`src/rtl/store_forward_buffer.sv`:
```
// rtl/store_forward_buffer.sv - in-order store buffer with commit, drain and load forwarding
module store_forward_buffer #(
    parameter int DEPTH     = 4,
    parameter int ROB_IDX_W = 4
) (
    input  logic                         clk,
    input  logic                         reset,
    input  logic                         in_store_valid,
    input  logic [31:0]                  in_store_addr,
    input  logic [31:0]                  in_store_data,
    input  logic [2:0]                   in_store_funct3,
    input  logic [ROB_IDX_W-1:0]         in_store_rob_idx,
    input  logic                         in_commit_valid,
    input  logic [ROB_IDX_W-1:0]         in_commit_rob_idx,
    input  logic                         in_flush,
    input  logic                         in_load_valid,
    input  logic [31:0]                  in_load_addr,
    input  logic [2:0]                   in_load_funct3,
    output logic                         out_fwd_hit,
    output logic [31:0]                  out_fwd_data,
    output logic                         out_fwd_stall,
    output logic                         out_drain_valid,
    output logic [31:0]                  out_drain_addr,
    output logic [31:0]                  out_drain_data,
    output logic [2:0]                   out_drain_funct3,
    input  logic                         in_drain_ready,
    output logic                         out_full,
    output logic                         out_empty,
    output logic [$clog2(DEPTH+1)-1:0]   out_count
);
    localparam int PTR_W = $clog2(DEPTH);
    localparam int PW1   = PTR_W + 1;
    localparam int CNT_W = $clog2(DEPTH + 1);

    logic [PTR_W:0]          head, tail, head_next, surv;
    logic [PTR_W-1:0]        head_idx, tail_idx;
    logic [DEPTH-1:0]        ent_valid, ent_committed, commit_next;
    logic [31:0]             ent_addr   [DEPTH];
    logic [31:0]             ent_data   [DEPTH];
    logic [31:0]             ent_lane   [DEPTH];
    logic [3:0]              ent_mask   [DEPTH];
    logic [2:0]              ent_funct3 [DEPTH];
    logic [ROB_IDX_W-1:0]    ent_rob    [DEPTH];
    logic                    pop, alloc;

    function automatic logic [3:0] byte_mask(input logic [1:0] offset, input logic [1:0] size);
        case (size)
            2'b00:   return 4'b0001 << offset;
            2'b01:   return offset[1] ? 4'b1100 : 4'b0011;
            default: return 4'b1111;
        endcase
    endfunction

    function automatic logic [31:0] lane_data(input logic [31:0] data, input logic [1:0] offset,
                                              input logic [1:0] size);
        case (size)
            2'b00:   return data << {offset, 3'b000};
            2'b01:   return data << {offset[1], 4'b0000};
            default: return data;
        endcase
    endfunction

    assign head_idx        = head[PTR_W-1:0];
    assign tail_idx        = tail[PTR_W-1:0];
    assign out_full        = (head[PTR_W] != tail[PTR_W]) && (head_idx == tail_idx);
    assign out_empty       = (head == tail);
    assign out_count       = CNT_W'(tail - head);
    assign out_drain_valid = ent_valid[head_idx] && ent_committed[head_idx];
    assign out_drain_addr   = out_drain_valid ? ent_addr[head_idx]   : 32'd0;
    assign out_drain_data   = out_drain_valid ? ent_data[head_idx]   : 32'd0;
    assign out_drain_funct3 = out_drain_valid ? ent_funct3[head_idx] : 3'd0;

    assign pop       = out_drain_valid && in_drain_ready;
    assign alloc     = in_store_valid && !out_full && !in_flush;
    assign head_next = head + PW1'(pop);

    // A same-cycle commit is applied before the flush decides which entries survive.
    always_comb begin
        commit_next = ent_committed;
        surv        = '0;
        for (int i = 0; i < DEPTH; i++) begin
            if (in_commit_valid && ent_valid[i] && ent_rob[i] == in_commit_rob_idx)
                commit_next[i] = 1'b1;
            surv = surv + PW1'(ent_valid[i] & commit_next[i]);
        end
        surv = surv - PW1'(pop);
    end

    always_ff @(posedge clk) begin
        if (reset) begin
            head          <= '0;
            tail          <= '0;
            ent_valid     <= '0;
            ent_committed <= '0;
        end else begin
            ent_committed <= commit_next;
            head          <= head_next;
            if (in_flush) begin
                for (int i = 0; i < DEPTH; i++)
                    if (!commit_next[i])
                        ent_valid[i] <= 1'b0;
                tail <= head_next + surv;
            end
            if (pop) begin
                ent_valid[head_idx]     <= 1'b0;
                ent_committed[head_idx] <= 1'b0;
            end
            if (alloc) begin
                ent_valid[tail_idx]     <= 1'b1;
                ent_committed[tail_idx] <= 1'b0;
                ent_addr[tail_idx]      <= in_store_addr;
                ent_data[tail_idx]      <= in_store_data;
                ent_funct3[tail_idx]    <= in_store_funct3;
                ent_rob[tail_idx]       <= in_store_rob_idx;
                ent_mask[tail_idx]      <= byte_mask(in_store_addr[1:0], in_store_funct3[1:0]);
                ent_lane[tail_idx]      <= lane_data(in_store_data, in_store_addr[1:0],
                                                     in_store_funct3[1:0]);
                tail                    <= tail + 1'b1;
            end
        end
    end

    logic [3:0]       ld_mask, sel_mask;
    logic [31:0]      sel_lane, shifted, ext;
    logic [1:0]       ld_shift;
    logic [PTR_W-1:0] idx;
    logic             found, covers;

    // Walk from head toward tail so the youngest overlapping entry wins.
    always_comb begin
        ld_mask  = byte_mask(in_load_addr[1:0], in_load_funct3[1:0]);
        found    = 1'b0;
        sel_mask = '0;
        sel_lane = '0;
        idx      = '0;
        for (int i = 0; i < DEPTH; i++) begin
            idx = head_idx + PTR_W'(i);
            if (ent_valid[idx] && ent_addr[idx][31:2] == in_load_addr[31:2]
                && |(ent_mask[idx] & ld_mask)) begin
                found    = 1'b1;
                sel_mask = ent_mask[idx];
                sel_lane = ent_lane[idx];
            end
        end
        covers = ((sel_mask & ld_mask) == ld_mask);
        case (in_load_funct3[1:0])
            2'b00:   ld_shift = in_load_addr[1:0];
            2'b01:   ld_shift = {in_load_addr[1], 1'b0};
            default: ld_shift = 2'b00;
        endcase
        shifted = sel_lane >> {ld_shift, 3'b000};
        case (in_load_funct3[1:0])
            2'b00:   ext = in_load_funct3[2] ? {24'd0, shifted[7:0]}
                                             : {{24{shifted[7]}}, shifted[7:0]};
            2'b01:   ext = in_load_funct3[2] ? {16'd0, shifted[15:0]}
                                             : {{16{shifted[15]}}, shifted[15:0]};
            default: ext = shifted;
        endcase
        out_fwd_hit   = in_load_valid && found && covers;
        out_fwd_stall = in_load_valid && found && !covers;
        out_fwd_data  = out_fwd_hit ? ext : 32'd0;
    end
endmodule

```
`config.mk`:
```
export PLATFORM = ihp-sg13g2
export DESIGN_NAME = store_forward_buffer
export DESIGN_NICKNAME = d
export VERILOG_FILES = /design/src/rtl/store_forward_buffer.sv
export SDC_FILE = /design/constraint.sdc
export NUM_CORES = 1
export LEC_CHECK = 0
export ABC_AREA = 1
export BUFFER_PORTS_ARGS = -buffer_cell sg13g2_buf_1
export CAP_MARGIN = 30
export CORE_UTILIZATION = 42
export CTS_BUF_LIST = sg13g2_buf_2 sg13g2_buf_4 sg13g2_buf_8
export CTS_CLUSTER_DIAMETER = 200
export CTS_CLUSTER_SIZE = 4
export DETAILED_ROUTE_END_ITERATION = 6
export HOLD_SLACK_MARGIN = 0.05
export PLACE_DENSITY = 0.68
export SLEW_MARGIN = 20
export SYNTH_ARGS = -nofsm -noshare
export SYNTH_HDL_FRONTEND = slang
export SYNTH_SLANG_ARGS = --single-unit
```
`constraint.sdc`:
```
create_clock -name clk -period 2.3 [get_ports clk]
set_input_delay 0.115 -clock clk [delete_from_list [all_inputs] [get_ports clk]]
set_output_delay 0.115 -clock clk [all_outputs]
set_load 0.005 [all_outputs]
```
# Yosys cells after proc, flatten, opt, wreduce, memory -nomap -nowiden
# Memories as Yosys holds them, arrays and structs flattened. A register that Yosys moved wholly into a read port is not among the register bits.
# Index checks and enable logic that the tools add are counted.
[op_classes]
n_addsub = 11
magnitude_cmp = 7
eq_ne = 14
shift = 5
muxes = 69
bitwise_logic = 15
reduce_logical = 36
[op_table]
columns = ["cell", "n"]
rows = [
  ["$mux W32", 11],
  ["$pmux W32 S2", 2],
  ["$eq A30 B30 Y1", 4],
  ["$mux W4", 16],
  ["$shl A32 B5 Y32", 2],
  ["$and A4 B4 Y4", 8],
  ["$shr A32 B5 Y32", 1],
  ["$logic_and A1 B1 Y1", 26],
  ["$mux W1", 22],
  ["$eq A4 B4 Y1", 5],
  ["$pmux W4 S2", 2],
  ["$reduce_or A4 Y1", 4],
  ["$lt A2 B3 Y1 const B", 5],
  ["$bmux W1 S2", 5],
  ["$mux W2", 5],
  ["$mux W3", 3],
  ["$not A4 Y4", 2],
  ["$shl A1 B2 Y4 const A", 2],
  ["$add A3 B1 Y3", 2],
  ["$add A2 B2 Y2 const B", 2],
  ["$and A1 B1 Y1", 4],
  ["$demux W1 S2", 2],
  ["$eq A2 B1 Y1 const B", 2],
  ["$ge A2 B1 Y1 const B", 2],
  ["other kinds (15)", 18],
]
[totals]
regBits = 14
mem_bits_rw = 428
inputBits = 117
out_inout_bits = 107
wordCells = 167
n_memories = 6
[memory_table]
columns = ["name", "depth", "word_bits", "rd", "rd_ports_with_merged_regs", "write_ports", "line_no", "text"]
rows = [
  ["ent_addr", 4, 32, 4, 1, 1, "38", "logic [31:0] ent_addr [DEPTH];"],
  ["ent_data", 4, 32, 1, 1, 1, "39", "logic [31:0] ent_data [DEPTH];"],
  ["ent_lane", 4, 32, 4, 1, 1, "40", "logic [31:0] ent_lane [DEPTH];"],
  ["ent_mask", 4, 4, 4, 1, 1, "41", "logic [3:0] ent_mask [DEPTH];"],
  ["ent_rob", 4, 4, 4, 0, 1, "43", "logic [ROB_IDX_W-1:0] ent_rob [DEPTH];"],
  ["ent_funct3", 4, 3, 1, 1, 1, "42", "logic [2:0] ent_funct3 [DEPTH];"],
]

# Logic depth before layout (Yosys ltp)
# Gate-level depths: netlist (run 1).
[depth]
word_depth = 13
mapped_depth = 31
ltp_nobuf = 25

# Least setup slack after synthesis (run 1)
# No wires, ideal clock.
[synth_timing]
path_type = "register -> output"
start = "register head[0]"
end = "output port out_fwd_data[19]"
arrival_time_ns = 2.155
t_required_ns = 2.185
setup_slack_ns = 0.030
path_stages_with_launch = 21
n_path_buf = 11
cell_sequence = "dfrbpq_1 > buf_16 > xnor2_1 > buf_8 > buf_16 > buf_16 > buf_16 > o21ai_1 > xnor2_1 > nand3_1 > nor3_2 > nor2b_2 > buf_8 > buf_16 > buf_16 > buf_8 > nand4_1 > a21oi_2 > buf_8 > buf_8 > nor2b_1"
[synth_between]
elab_chain_len = 12
word_cells_on_any_way = 52
cone_classes = "add/sub (3); eq/ne (4); shift (1); mux (24); bitwise (4); reduce/logical (13); memory (3)"
[synth_rtl]
columns = ["item", "line_no", "text"]
rows = [
  ["from (decl)", "35", "logic [PTR_W:0] head, tail, head_next, surv;"],
  ["from (signal assigned)", "97", "head <= head_next;"],
  ["$add A2 B1 Y2 or $bmux W1 S2 (tied branches)", "137, 138", ""],
  ["$mem_v2 Z4 W32 (tied with other cells)", "n/a", ""],
  ["$eq A30 B30 Y1 (tied with other cells)", "138", "if (ent_valid[idx] && ent_addr[idx][31:2] == in_load_addr[31:2]"],
  ["$logic_and A1 B1 Y1 (tied with other cells)", "138", ""],
  ["$logic_and A1 B1 Y1 or $mux W4 (tied branches)", "139, 138", ""],
  ["$mux W4 (3 in a row)", "138", ""],
  ["$and A4 B4 Y4", "145", "covers = ((sel_mask & ld_mask) == ld_mask);"],
  ["$eq A4 B4 Y1", "145", ""],
  ["$logic_and A1 B1 Y1 (*)", "159", "out_fwd_hit = in_load_valid && found && covers;"],
  ["net out_fwd_hit", "19", "output logic out_fwd_hit,"],
  ["$mux W32 (*)", "161", "out_fwd_data = out_fwd_hit ? ext : 32'd0;"],
  ["to (decl)", "20", "output logic [31:0] out_fwd_data,"],
]
# Mark *: on every way through the listed nets, which the timed path passes. The rest lies on a longest branch. The select of a mux whose other input is x is not followed.

# Worst setup path after layout (run 1)
[layout_timing]
start = "register head[0]"
end = "output port out_fwd_data[27]"
[layout_between]
elab_chain_len = 12
word_cells_on_any_way = 52
cone_classes = "add/sub (3); eq/ne (4); shift (1); mux (24); bitwise (4); reduce/logical (13); memory (3)"
[layout_rtl]
columns = ["item", "line_no", "text"]
rows = [
  ["$add A2 B1 Y2 or $bmux W1 S2 (tied branches)", "137, 138", ""],
  ["$mem_v2 Z4 W32 (tied with other cells)", "n/a", ""],
  ["$eq A30 B30 Y1 (tied with other cells)", "138", ""],
  ["$logic_and A1 B1 Y1 (tied with other cells)", "138", ""],
  ["$logic_and A1 B1 Y1 (tied with other cells)", "139", "&& |(ent_mask[idx] & ld_mask)) begin"],
  ["$mux W32 or $mux W4 (tied branches) (3 in a row)", "138", ""],
  ["$shr A32 B5 Y32 or $and A4 B4 Y4 (tied branches)", "151, 145", ""],
  ["$mux W32 (tied with other cells)", "155", "2'b01: ext = in_load_funct3[2] ? {16'd0, shifted[15:0]}"],
  ["$pmux W32 S2 or $logic_and A1 B1 Y1 (tied branches)", "152, 159", ""],
  ["$mux W32 (*)", "161", ""],
]
# Every way passes the cells marked *; elsewhere a longest branch is shown, timed or not. The select of a mux whose other input is x is not followed.

==> flow_metrics.env, run 1 <==
export IMPL_cts_sink_count=442
export IMPL_dp_hpwl_mm=126.9
export IMPL_start_kind="register"
export IMPL_firstDrtPassIters=5
export IMPL_vias_per_cell=5.637
export IMPL_tightestPinTransition_ns=0.6010
export IMPL_vdd_drop_max_v=0.01066
export IMPL_die_x_um=402.4
export IMPL_grt_usage_pct=12.18
export IMPL_synthCells=4547
export IMPL_cts_buffers=128
export IMPL_critPathKind="register to output port"
export IMPL_antenna_found_initial=1
export IMPL_yosysWarningCount=1
export IMPL_diodes=0
export IMPL_worstHoldPathType="input port to register"
export IMPL_crit_fanout=8
export IMPL_drtAntennaViolNets=0
export IMPL_dieArea_um2=161900
export IMPL_clk_path_buf_depth=3
export IMPL_ios=224
export IMPL_grt_pass1_wl_mm=231.0
export IMPL_ys_seq_area_share_pct=38.19
export IMPL_final_hold_violation_count=0
export IMPL_areaGrowthSynthToFinish_pct=28.67
export IMPL_yosysTopAreaCellShare_pct=38.19
export IMPL_end_kind="output port"
export IMPL_max_freq_mhz=333.9
export IMPL_gr_total_overflow=0
export IMPL_maxSlewViolCount=0
export IMPL_rows=96
export IMPL_pwr_share_seq_pct=54.7
export IMPL_power_density_nw_per_um2=323.8
export IMPL_drt_iter0_drc=2148
export IMPL_setup_tns_ns=-31.20
export IMPL_synth_top_area_cell="dfrbpq_1"
export IMPL_arrival_ns=2.88
export IMPL_synth_common_cells="nand2_1, o21ai_1, dfrbpq_1, nor2_1, inv_1"
export IMPL_core_um2=133100
export IMPL_skew_ns=0.02975
export IMPL_path_common_cell="nand2_2"
export IMPL_worstPathRequired_ns=2.18
export IMPL_routed_wl_mm=154.6
export IMPL_clockRootBuffer="buf_8"
export IMPL_n_tap_cell=0
export IMPL_post_route_period_util_pct=130.2
export IMPL_syn_cell_area_um2=56700
export IMPL_internal_power_w=0.01806
export IMPL_rsz0062_at_grt="true"
export IMPL_postSynthAreaPerCell_um2=12.47
export IMPL_layout_setup_ws_ns=-0.6949
export IMPL_cp_slowest_cell="dfrbpq_2"
export IMPL_cts_tree="built"
export IMPL_grt_max_degree=17
export IMPL_ys_flop_type="dfrbpq_1"
export IMPL_place_congestion=0.5772
export IMPL_timing_max_cap_violations=0
export IMPL_place_inst=5834
export IMPL_synth_area_leaders="dfrbpq_1, nand2_1, o21ai_1, nor2_1, nand3_1"
export IMPL_stdcell_count=6076
export IMPL_p_sw_w=0.005562
export IMPL_clkPwrFrac_pct=27.7
export IMPL_die_h_um=402.4
export IMPL_p_sw_share_pct=23.54
export IMPL_initial_utilization_pct=42.61
export IMPL_layout_drive_gt1_share_pct=13.05
export IMPL_route_detailed_drc=0
export IMPL_path_clk_slew_ns=0.03
export IMPL_combPwrFrac_pct=17.6
export IMPL_leakage_nw=4136
export IMPL_critPathMaxStageDelay_ns=0.21
export IMPL_synth_seq_cells=442
export IMPL_clock_latency_ns=0.40
export IMPL_final_setup_viol_count=261
export IMPL_grt_pass1_vias=33000
export IMPL_relSlewSlack_pct=76.03
export IMPL_holdWs_ns=0.1357
export IMPL_vias=34250
export IMPL_wl_per_cell_um=25.45
export IMPL_min_period_ns=2.995
export IMPL_port_buffers=223
export IMPL_drv_fanout=1
export IMPL_yosysMostFrequentCell="nand2_1"
export IMPL_outcome="finished, violations left"
export IMPL_violations="max-fanout violations, negative setup slack"
export IMPL_htreeDepth=4
export IMPL_fin_nets=6192
export IMPL_synth_cell_types=35
power by group through the flow:
stage,logic [W],clock network [W],registers (W)
final,0.00416,0.00655,0.0129
after global placement,0.00376,0,0.0129
after global routing,0.00463,0.00693,0.0130
after CTS,0.00401,0.00656,0.0129
after detailed placement,0.00385,0,0.0130
after floorplan,0.00248,0,0.0127
area by class of cell:
class | count | area, µm²
Clock buffer | 129 | 3043
Clock inverter | 2 | 10.89
Fill cell | 7874 | 60120
Inverter | 306 | 1715
Multi-Input combinational cell | 3440 | 29860
Sequential cell | 442 | 21660
Tie cell | 442 | 3208
Timing Repair Buffer | 1315 | 13470
flip-flops by register name, indices dropped and copies added, names as in the netlist:
| name | cells |
|---|---|
| ent_mask | 16 |
| ent_committed | 4 |
| ent_funct3 | 12 |
| tail | 3 |
| ent_rob | 16 |
| ent_addr | 128 |
| ent_data | 128 |
| ent_valid | 4 |
| ent_lane | 128 |
| head | 3 |
per-stage QoR:
| step | utilization [%] | setup slack (ns) | cell area [µm²] | power, W |
|---|---|---|---|---|
| 6_report | 54.82 | -0.6949 | 72960 | 0.02362 |
| 5_1_grt | 54.82 | -0.9497 | 72960 | 0.02457 |
| 4_1_cts | 54.05 | -0.7075 | 71920 | 0.02348 |
| 3_5_place_dp | 50.30 | -0.5298 | 66940 | 0.01683 |
| 3_3_place_gp | 50.29 | -0.4079 | 66920 | 0.01671 |
| 2_1_floorplan | - | 0.03000 | 59900 | 0.01520 |
critical path, delay by kind of cell, from the launching register on:
kind                   cells  cell delay [ns]
AO/OA/AOI/OAI              1             0.09
XOR/XNOR                   1             0.16
buffers and inverters      9             0.81
flip-flops                 1             0.21
AND/OR/NAND/NOR           17             1.22
metal layers:
metal | up-vias | wire, µm | global-route usage (%)
Metal4 | 37 | 9454 | 0.7607
Metal5 | - | 629 | 0.1142
Metal1 | 17680 | - | -
Metal2 | 15340 | 72500 | 27.45
Metal3 | 1195 | 72040 | 20.96
kinds of logic (layout without fill, tap and decap cells):
logic type | after synthesis | count (layout) | synth area share, %
mux | 41 | 41 | 1.312
compound gates | 1026 | 1026 | 16.90
buf+inv | 664 | 1752 | 10.53
xor+xnor | 51 | 51 | 1.306
simple gates | 2322 | 2322 | 31.74
flops | 442 | 442 | 38.19
other cells | 1 | 442 | 0.01280
timing repair:
item	4_1_cts	5_1_grt
endpoints found under the setup margin	503	524
resized for setup	187	155
endpoints found under the hold margin	252	2
hold buffers	65	1
pin swaps	54	68
setup buffers	19	29
cloned	0	0
path summary, 6_finish.rpt:
path | startpoint | to | slack, ns | cells past startpoint
worst max-delay path | head[0]$_SDFF_PP0_ | out_fwd_data[27] | -0.69 | 28
worst min-delay path | in_store_data[3] | ent_data[3][3]$_DFFE_PP_ | 0.14 | 3
worst max register to register | head[0]$_SDFF_PP0_ | ent_lane[2][14]$_DFFE_PP_ | -0.17 | 20
worst min register to register | ent_data[1][16]$_DFFE_PP_ | ent_data[1][16]$_DFFE_PP_ | 0.29 | 2
placed cells by master (no fill, tap or decap), types with 87 or more instances in the layout:
master    Yosys  final
nand2_2      37    144
dfrbpq_1    442    440
a21oi_1     215    193
a22oi_1     109    109
nor2_1      389    350
nand2_1    1433   1326
buf_4        31     87
o21ai_1     686    686
tiehi         1    442
buf_1       179    874
nand3_1     250    250
inv_1       299    299
buf_8        56    236
buf_2        82    164
(Power assumes the default switching activity.)
==> run 2, diff against run 1 <==
Settings changed: CORE_UTILIZATION 42 to 40, PLACE_DENSITY 0.68 to 0.65.
==> run 2 against run 1 <==
Net effect: hold slack got worse by 0.029 ns; critical path type unchanged; sequential cell count stayed put; utilization down 1.7 points; die area rose by 4.6%; the flow still finishes with violations (max-fanout violations, negative setup slack); global-route usage down 0.44 points; highest routed layer unchanged; clock skew fell by 0.0066 ns.
==> flow_metrics.env, run 2 (same netlist as run 1, synthesis figures left out) <==
export IMPL_dp_hpwl_mm=129.8
export IMPL_layout_drive_gt1_share_pct=13.76
export IMPL_pre_cts_ws_ns=-0.5504
export IMPL_grt_pass1_wl_mm=232.9
export IMPL_drt_iter0_drc=2413
export IMPL_n_tap_cell=0
export IMPL_tightestPinTransition_ns=0.5626
export IMPL_die_h_um=411.5
export IMPL_outcome="finished, violations left"
export IMPL_worstPathRequired_ns=2.18
export IMPL_clockRootBuffer="buf_8"
export IMPL_final_common_cell="nand2_1"
export IMPL_grt_usage_pct=11.74
export IMPL_cp_slowest_cell="xnor2_1"
export IMPL_relSlewSlack_pct=77.56
export IMPL_rsz0062_at_grt="true"
export IMPL_initial_utilization_pct=40.31
export IMPL_cts_sink_count=442
export IMPL_layout_setup_ws_ns=-0.7926
export IMPL_clk_path_buf_depth=3
export IMPL_areaGrowthSynthToFinish_pct=31.68
export IMPL_routed_wl_mm=158.1
export IMPL_min_period_ns=3.093
export IMPL_timing_max_cap_violations=0
export IMPL_arrival_ns=2.98
export IMPL_maxSlewViolCount=0
export IMPL_grt_max_degree=17
export IMPL_skew_ns=0.02313
export IMPL_vias=34580
export IMPL_htreeDepth=4
export IMPL_vias_per_cell=5.587
export IMPL_critPathTopFamily="simple AND/OR/NAND/NOR gates"
export IMPL_drtAntennaViolNets=0
export IMPL_dieArea_um2=169300
export IMPL_violations="max-fanout violations, negative setup slack"
export IMPL_firstDrtPassIters=5
export IMPL_critPathKind="register to output port"
export IMPL_critPathMaxStageDelay_ns=0.22
export IMPL_path_common_cell="nand2_2"
export IMPL_route_detailed_drc=0
export IMPL_leakage_nw=4534
export IMPL_antenna_found_initial=1
export IMPL_ios=224
export IMPL_dr_wl_metal3_mm=74.23
export IMPL_setup_tns_ns=-24.89
export IMPL_final_setup_viol_count=34
export IMPL_place_congestion=0.5724
export IMPL_diodes=0
export IMPL_vdd_drop_max_v=0.01198
export IMPL_cp_num_buf_inv=10
export IMPL_grt_pass1_vias=33150
export IMPL_final_cell_mix="nand2_1, buf_1, o21ai_1"
export IMPL_final_core_util_pct=53.09
export IMPL_port_buffers=223
export IMPL_final_hold_violation_count=0
export IMPL_max_freq_mhz=323.4
export IMPL_cts_tree="built"
export IMPL_wl_metal4_mm=9.748
export IMPL_power_density_nw_per_um2=317.7
export IMPL_wl_metal2_mm=73.94
export IMPL_wl_per_cell_um=25.54
export IMPL_start_kind="register"
export IMPL_die_x_um=411.5
export IMPL_nFillCells=8371
export IMPL_reg_top3="ent_addr x128, ent_data x128, ent_lane x128"
export IMPL_fin_nets=6307
export IMPL_drv_fanout=1
export IMPL_cts_buffers=128
export IMPL_path_clk_slew_ns=0.03
export IMPL_worstHoldPathType="input port to register"
export IMPL_core_um2=140600
export IMPL_rows=99
export IMPL_clock_latency_ns=0.40
export IMPL_gr_total_overflow=0
export IMPL_crit_fanout=8
export IMPL_highest_layer="Metal5"
export IMPL_end_kind="output port"
export IMPL_post_route_period_util_pct=134.5
-- run 2: worst register-to-register path, delay by kind of cell (launching register included) --
kind            cells  stage delay (ns)
compound gates      3             0.28
buf+inv             7             0.63
flops               1             0.19
simple gates       11             1.01
-- run 2: what timing repair did --
| item | 4_1_cts | 5_1_grt |
|---|---|---|
| endpoints found under the hold margin | 215 | 0 |
| resized for setup | 194 | 231 |
| endpoints found under the setup margin | 361 | 472 |
| setup buffers | 39 | 41 |
| pin swaps | 77 | 74 |
| hold buffers | 61 | 0 |
-- run 2: per-stage QoR --
stage	hold slack [ns]	cell area (µm²)	cells	power (W)
2_1_floorplan	0.2628	59900	4988	0.01520
5_1_grt	0.05903	74660	6190	0.02467
6_report	0.1071	74660	6190	0.02372
3_5_place_dp	0.2800	67950	5928	0.01692
3_3_place_gp	0.2765	67940	5927	0.01679
4_1_cts	0.06315	73360	6157	0.02357
-- run 2: final cells by class --
type | count | area [µm²] | area share, %
clock inverters | 1 | 7.258 | 0.009721
multi-input cells | 3440 | 30030 | 40.22
inverters | 306 | 1742 | 2.333
clock buffers | 129 | 3043 | 4.075
flip-flops and latches | 442 | 21660 | 29.01
tie cells | 442 | 3208 | 4.296
repair buffers | 1430 | 14970 | 20.06
-- run 2: where the power goes --
part	total, W	internal [W]	switching (W)
Clock	0.00656	0.00409	0.00247
Combinational	0.00429	0.00177	0.00252
Sequential	0.0129	0.0123	0.000612
-- run 2: metal layers --
layer   global-route usage (%)  vias to the layer above
Metal1                       -                    17900
Metal3                   20.31                     1195
Metal2                   26.53                    15480
Metal5                 0.02993                        -
Metal4                  0.6413                       15
-- run 2: path summary, 6_finish.rpt --
kind	startpoint	endpoint	slack, ns	cells after the start
worst min-delay path	in_store_data[30]	ent_data[1][30]$_DFFE_PP_	0.11	3
worst max register to register	head[0]$_SDFF_PP0_	tail[2]$_SDFFE_PP0P_	0.04	21
worst min register to register	ent_data[2][13]$_DFFE_PP_	ent_data[2][13]$_DFFE_PP_	0.29	2
worst max-delay path	head[0]$_SDFF_PP0_	out_fwd_data[30]	-0.79	25
==> run 3, diff against run 2 <==
Settings changed: TNS_END_PERCENT from default to 10.
==> run 3 against run 2 <==
Net effect: the flow still finishes with violations (max-fanout violations, negative setup slack); global-route usage did not move; die area unchanged; critical path depth stayed put; clock skew fell by 0.0016 ns; wire length fell by 0.14%; design area decreased by 0.36%; final cell count down 0.16%; maximum frequency shrank 0.37%; largest cell class unchanged; count of clock-buffer cells in the layout did not move; sequential power barely moved; worst setup slack worse by 0.011 ns.
==> flow_metrics.env, run 3 (same netlist as run 1, synthesis figures left out) <==
export IMPL_outcome="finished, violations left"
export IMPL_violations="max-fanout violations, negative setup slack"
export IMPL_antenna_found_initial=1
export IMPL_vias=34590
export IMPL_cts_buffers=128
export IMPL_layout_setup_ws_ns=-0.8040
export IMPL_timing_max_cap_violations=0
export IMPL_grt_usage_pct=11.74
export IMPL_fin_nets=6297
export IMPL_reg2reg_depth=19
export IMPL_power_density_nw_per_um2=318.7
export IMPL_cts_sink_count=442
export IMPL_layout_drive_gt1_share_pct=13.11
export IMPL_initial_utilization_pct=40.31
export IMPL_maxSlewViolCount=0
export IMPL_reg_top3="ent_addr x128, ent_data x128, ent_lane x128"
export IMPL_ios=224
export IMPL_holdWs_ns=0.1134
export IMPL_grt_pass1_vias=33150
export IMPL_grt_pass1_wl_mm=232.9
export IMPL_rows=99
export IMPL_n_tap_cell=0
export IMPL_cp_num_buf_inv=10
export IMPL_drt_iter0_drc=2340
export IMPL_clockRootBuffer="buf_8"
export IMPL_hold_path_endpoint="ent_data[1][30]$_DFFE_PP_"
export IMPL_areaGrowthSynthToFinish_pct=31.21
export IMPL_final_common_cell="nand2_1"
export IMPL_power_total_w=0.02371
export IMPL_firstDrtPassIters=5
export IMPL_clock_latency_ns=0.39
export IMPL_min_delay_start="in_store_data[30]"
export IMPL_path_clk_slew_ns=0.03
export IMPL_dp_hpwl_mm=129.8
export IMPL_grt_max_degree=17
export IMPL_multi_input_area_um2=29920
export IMPL_skew_ns=0.02153
export IMPL_vias_per_cell=5.596
export IMPL_htreeDepth=4
export IMPL_tightestPinTransition_ns=0.5454
export IMPL_diodes=0
export IMPL_route_detailed_drc=0
export IMPL_drtAntennaViolNets=0
export IMPL_critPathTopFamily="simple AND/OR/NAND/NOR gates"
export IMPL_path_common_cell="nand2_2"
export IMPL_post_route_period_util_pct=135.0
export IMPL_cp_slowest_cell="xnor2_1"
export IMPL_critPathMaxStageDelay_ns=0.23
export IMPL_relSlewSlack_pct=78.25
export IMPL_dieArea_um2=169300
export IMPL_crit_fanout=8
export IMPL_nFillCells=8394
export IMPL_routed_wl_mm=157.9
export IMPL_worstPathRequired_ns=2.18
export IMPL_die_h_um=411.5
export IMPL_seq_area_um2=21660
export IMPL_clk_path_buf_depth=3
export IMPL_arrival_ns=2.99
export IMPL_place_congestion=0.5724
export IMPL_wl_per_cell_um=25.55
export IMPL_min_period_ns=3.104
export IMPL_port_buffers=223
export IMPL_wl_metal4_mm=9.500
export IMPL_r2r_end="ent_addr[2][0]$_DFFE_PP_"
export IMPL_timing_rr_start="head[0]$_SDFF_PP0_"
export IMPL_worstHoldPathType="input port to register"
export IMPL_final_cell_mix="nand2_1, buf_1, o21ai_1"
export IMPL_rsz0062_at_grt="true"
export IMPL_final_hold_violation_count=0
export IMPL_leakage_nw=4545
export IMPL_gr_total_overflow=0
export IMPL_core_um2=140600
export IMPL_die_x_um=411.5
export IMPL_final_setup_viol_count=34
export IMPL_critPathKind="register to output port"
export IMPL_drv_fanout=1
export IMPL_start_kind="register"
export IMPL_wl_metal2_mm=74.01
export IMPL_max_freq_mhz=322.2
export IMPL_reg2reg_slack_ns=0.10
export IMPL_setup_tns_ns=-25.04
export IMPL_end_kind="output port"
export IMPL_vdd_drop_max_v=0.01187
export IMPL_dr_wl_metal3_mm=73.93
export IMPL_min_delay_path_depth=3
export IMPL_cts_tree="built"
-- run 3: routing by layer --
layer	global-route usage (%)	part of all wire (%)	vias to the layer above
Metal3	20.31	47	1172
Metal2	26.53	47	15500
Metal5	0.02993	0.28	-
Metal1	-	-	17870
Metal4	0.6413	6.0	38
-- run 3: worst max path at each step --
stage                       startpoint                to  slack, ns  depth (start not counted)
global placement    head[0]$_SDFF_PP0_  out_fwd_data[31]      -0.39                         26
finish              head[0]$_SDFF_PP0_  out_fwd_data[30]      -0.80                         25
floorplan           head[0]$_SDFF_PP0_  out_fwd_data[19]       0.03                         20
detailed placement  head[0]$_SDFF_PP0_  out_fwd_data[31]      -0.55                         26
global route        head[0]$_SDFF_PP0_  out_fwd_data[30]      -0.99                         29
CTS                 head[0]$_SDFF_PP0_  out_fwd_data[29]      -0.74                         30
-- run 3: report_power, final --
part | switching [W] | internal (W)
sequential | 0.000610 | 0.0123
combinational | 0.00251 | 0.00177
clock | 0.00247 | 0.00409
-- run 3: final cells by class --
type,count,share of cell area (%)
multi-input combinational,3440,40.22
sequential,442,29.11
timing repair buffer,1420,19.92
tie,442,4.312
clock buffer,129,4.090
inverter,306,2.339
clock inverter,1,0.009756
-- run 3: repair_timing --
item	in CTS	in global routing
hold buffers	61	0
setup buffers	39	31
gates resized for setup	194	186
hold endpoints to repair	215	0
setup endpoints to repair	361	472
pin swaps	77	70
-- run 3: through the flow --
stage	instance area (µm²)	utilization, %	setup slack, ns	cells
floorplan	59900	-	0.03000	4988
finish	74390	52.89	-0.8040	6180
global route	74390	52.89	-0.9861	6180
CTS	73360	52.16	-0.7440	6157
global placement	67940	48.31	-0.3921	5927
detailed placement	67950	48.31	-0.5504	5928
-- run 3: tightest hold or removal path, cell delays in order --
cell and delay, ns:
buf_1 0.05, inv_1 0.17, o21ai_1 0.11
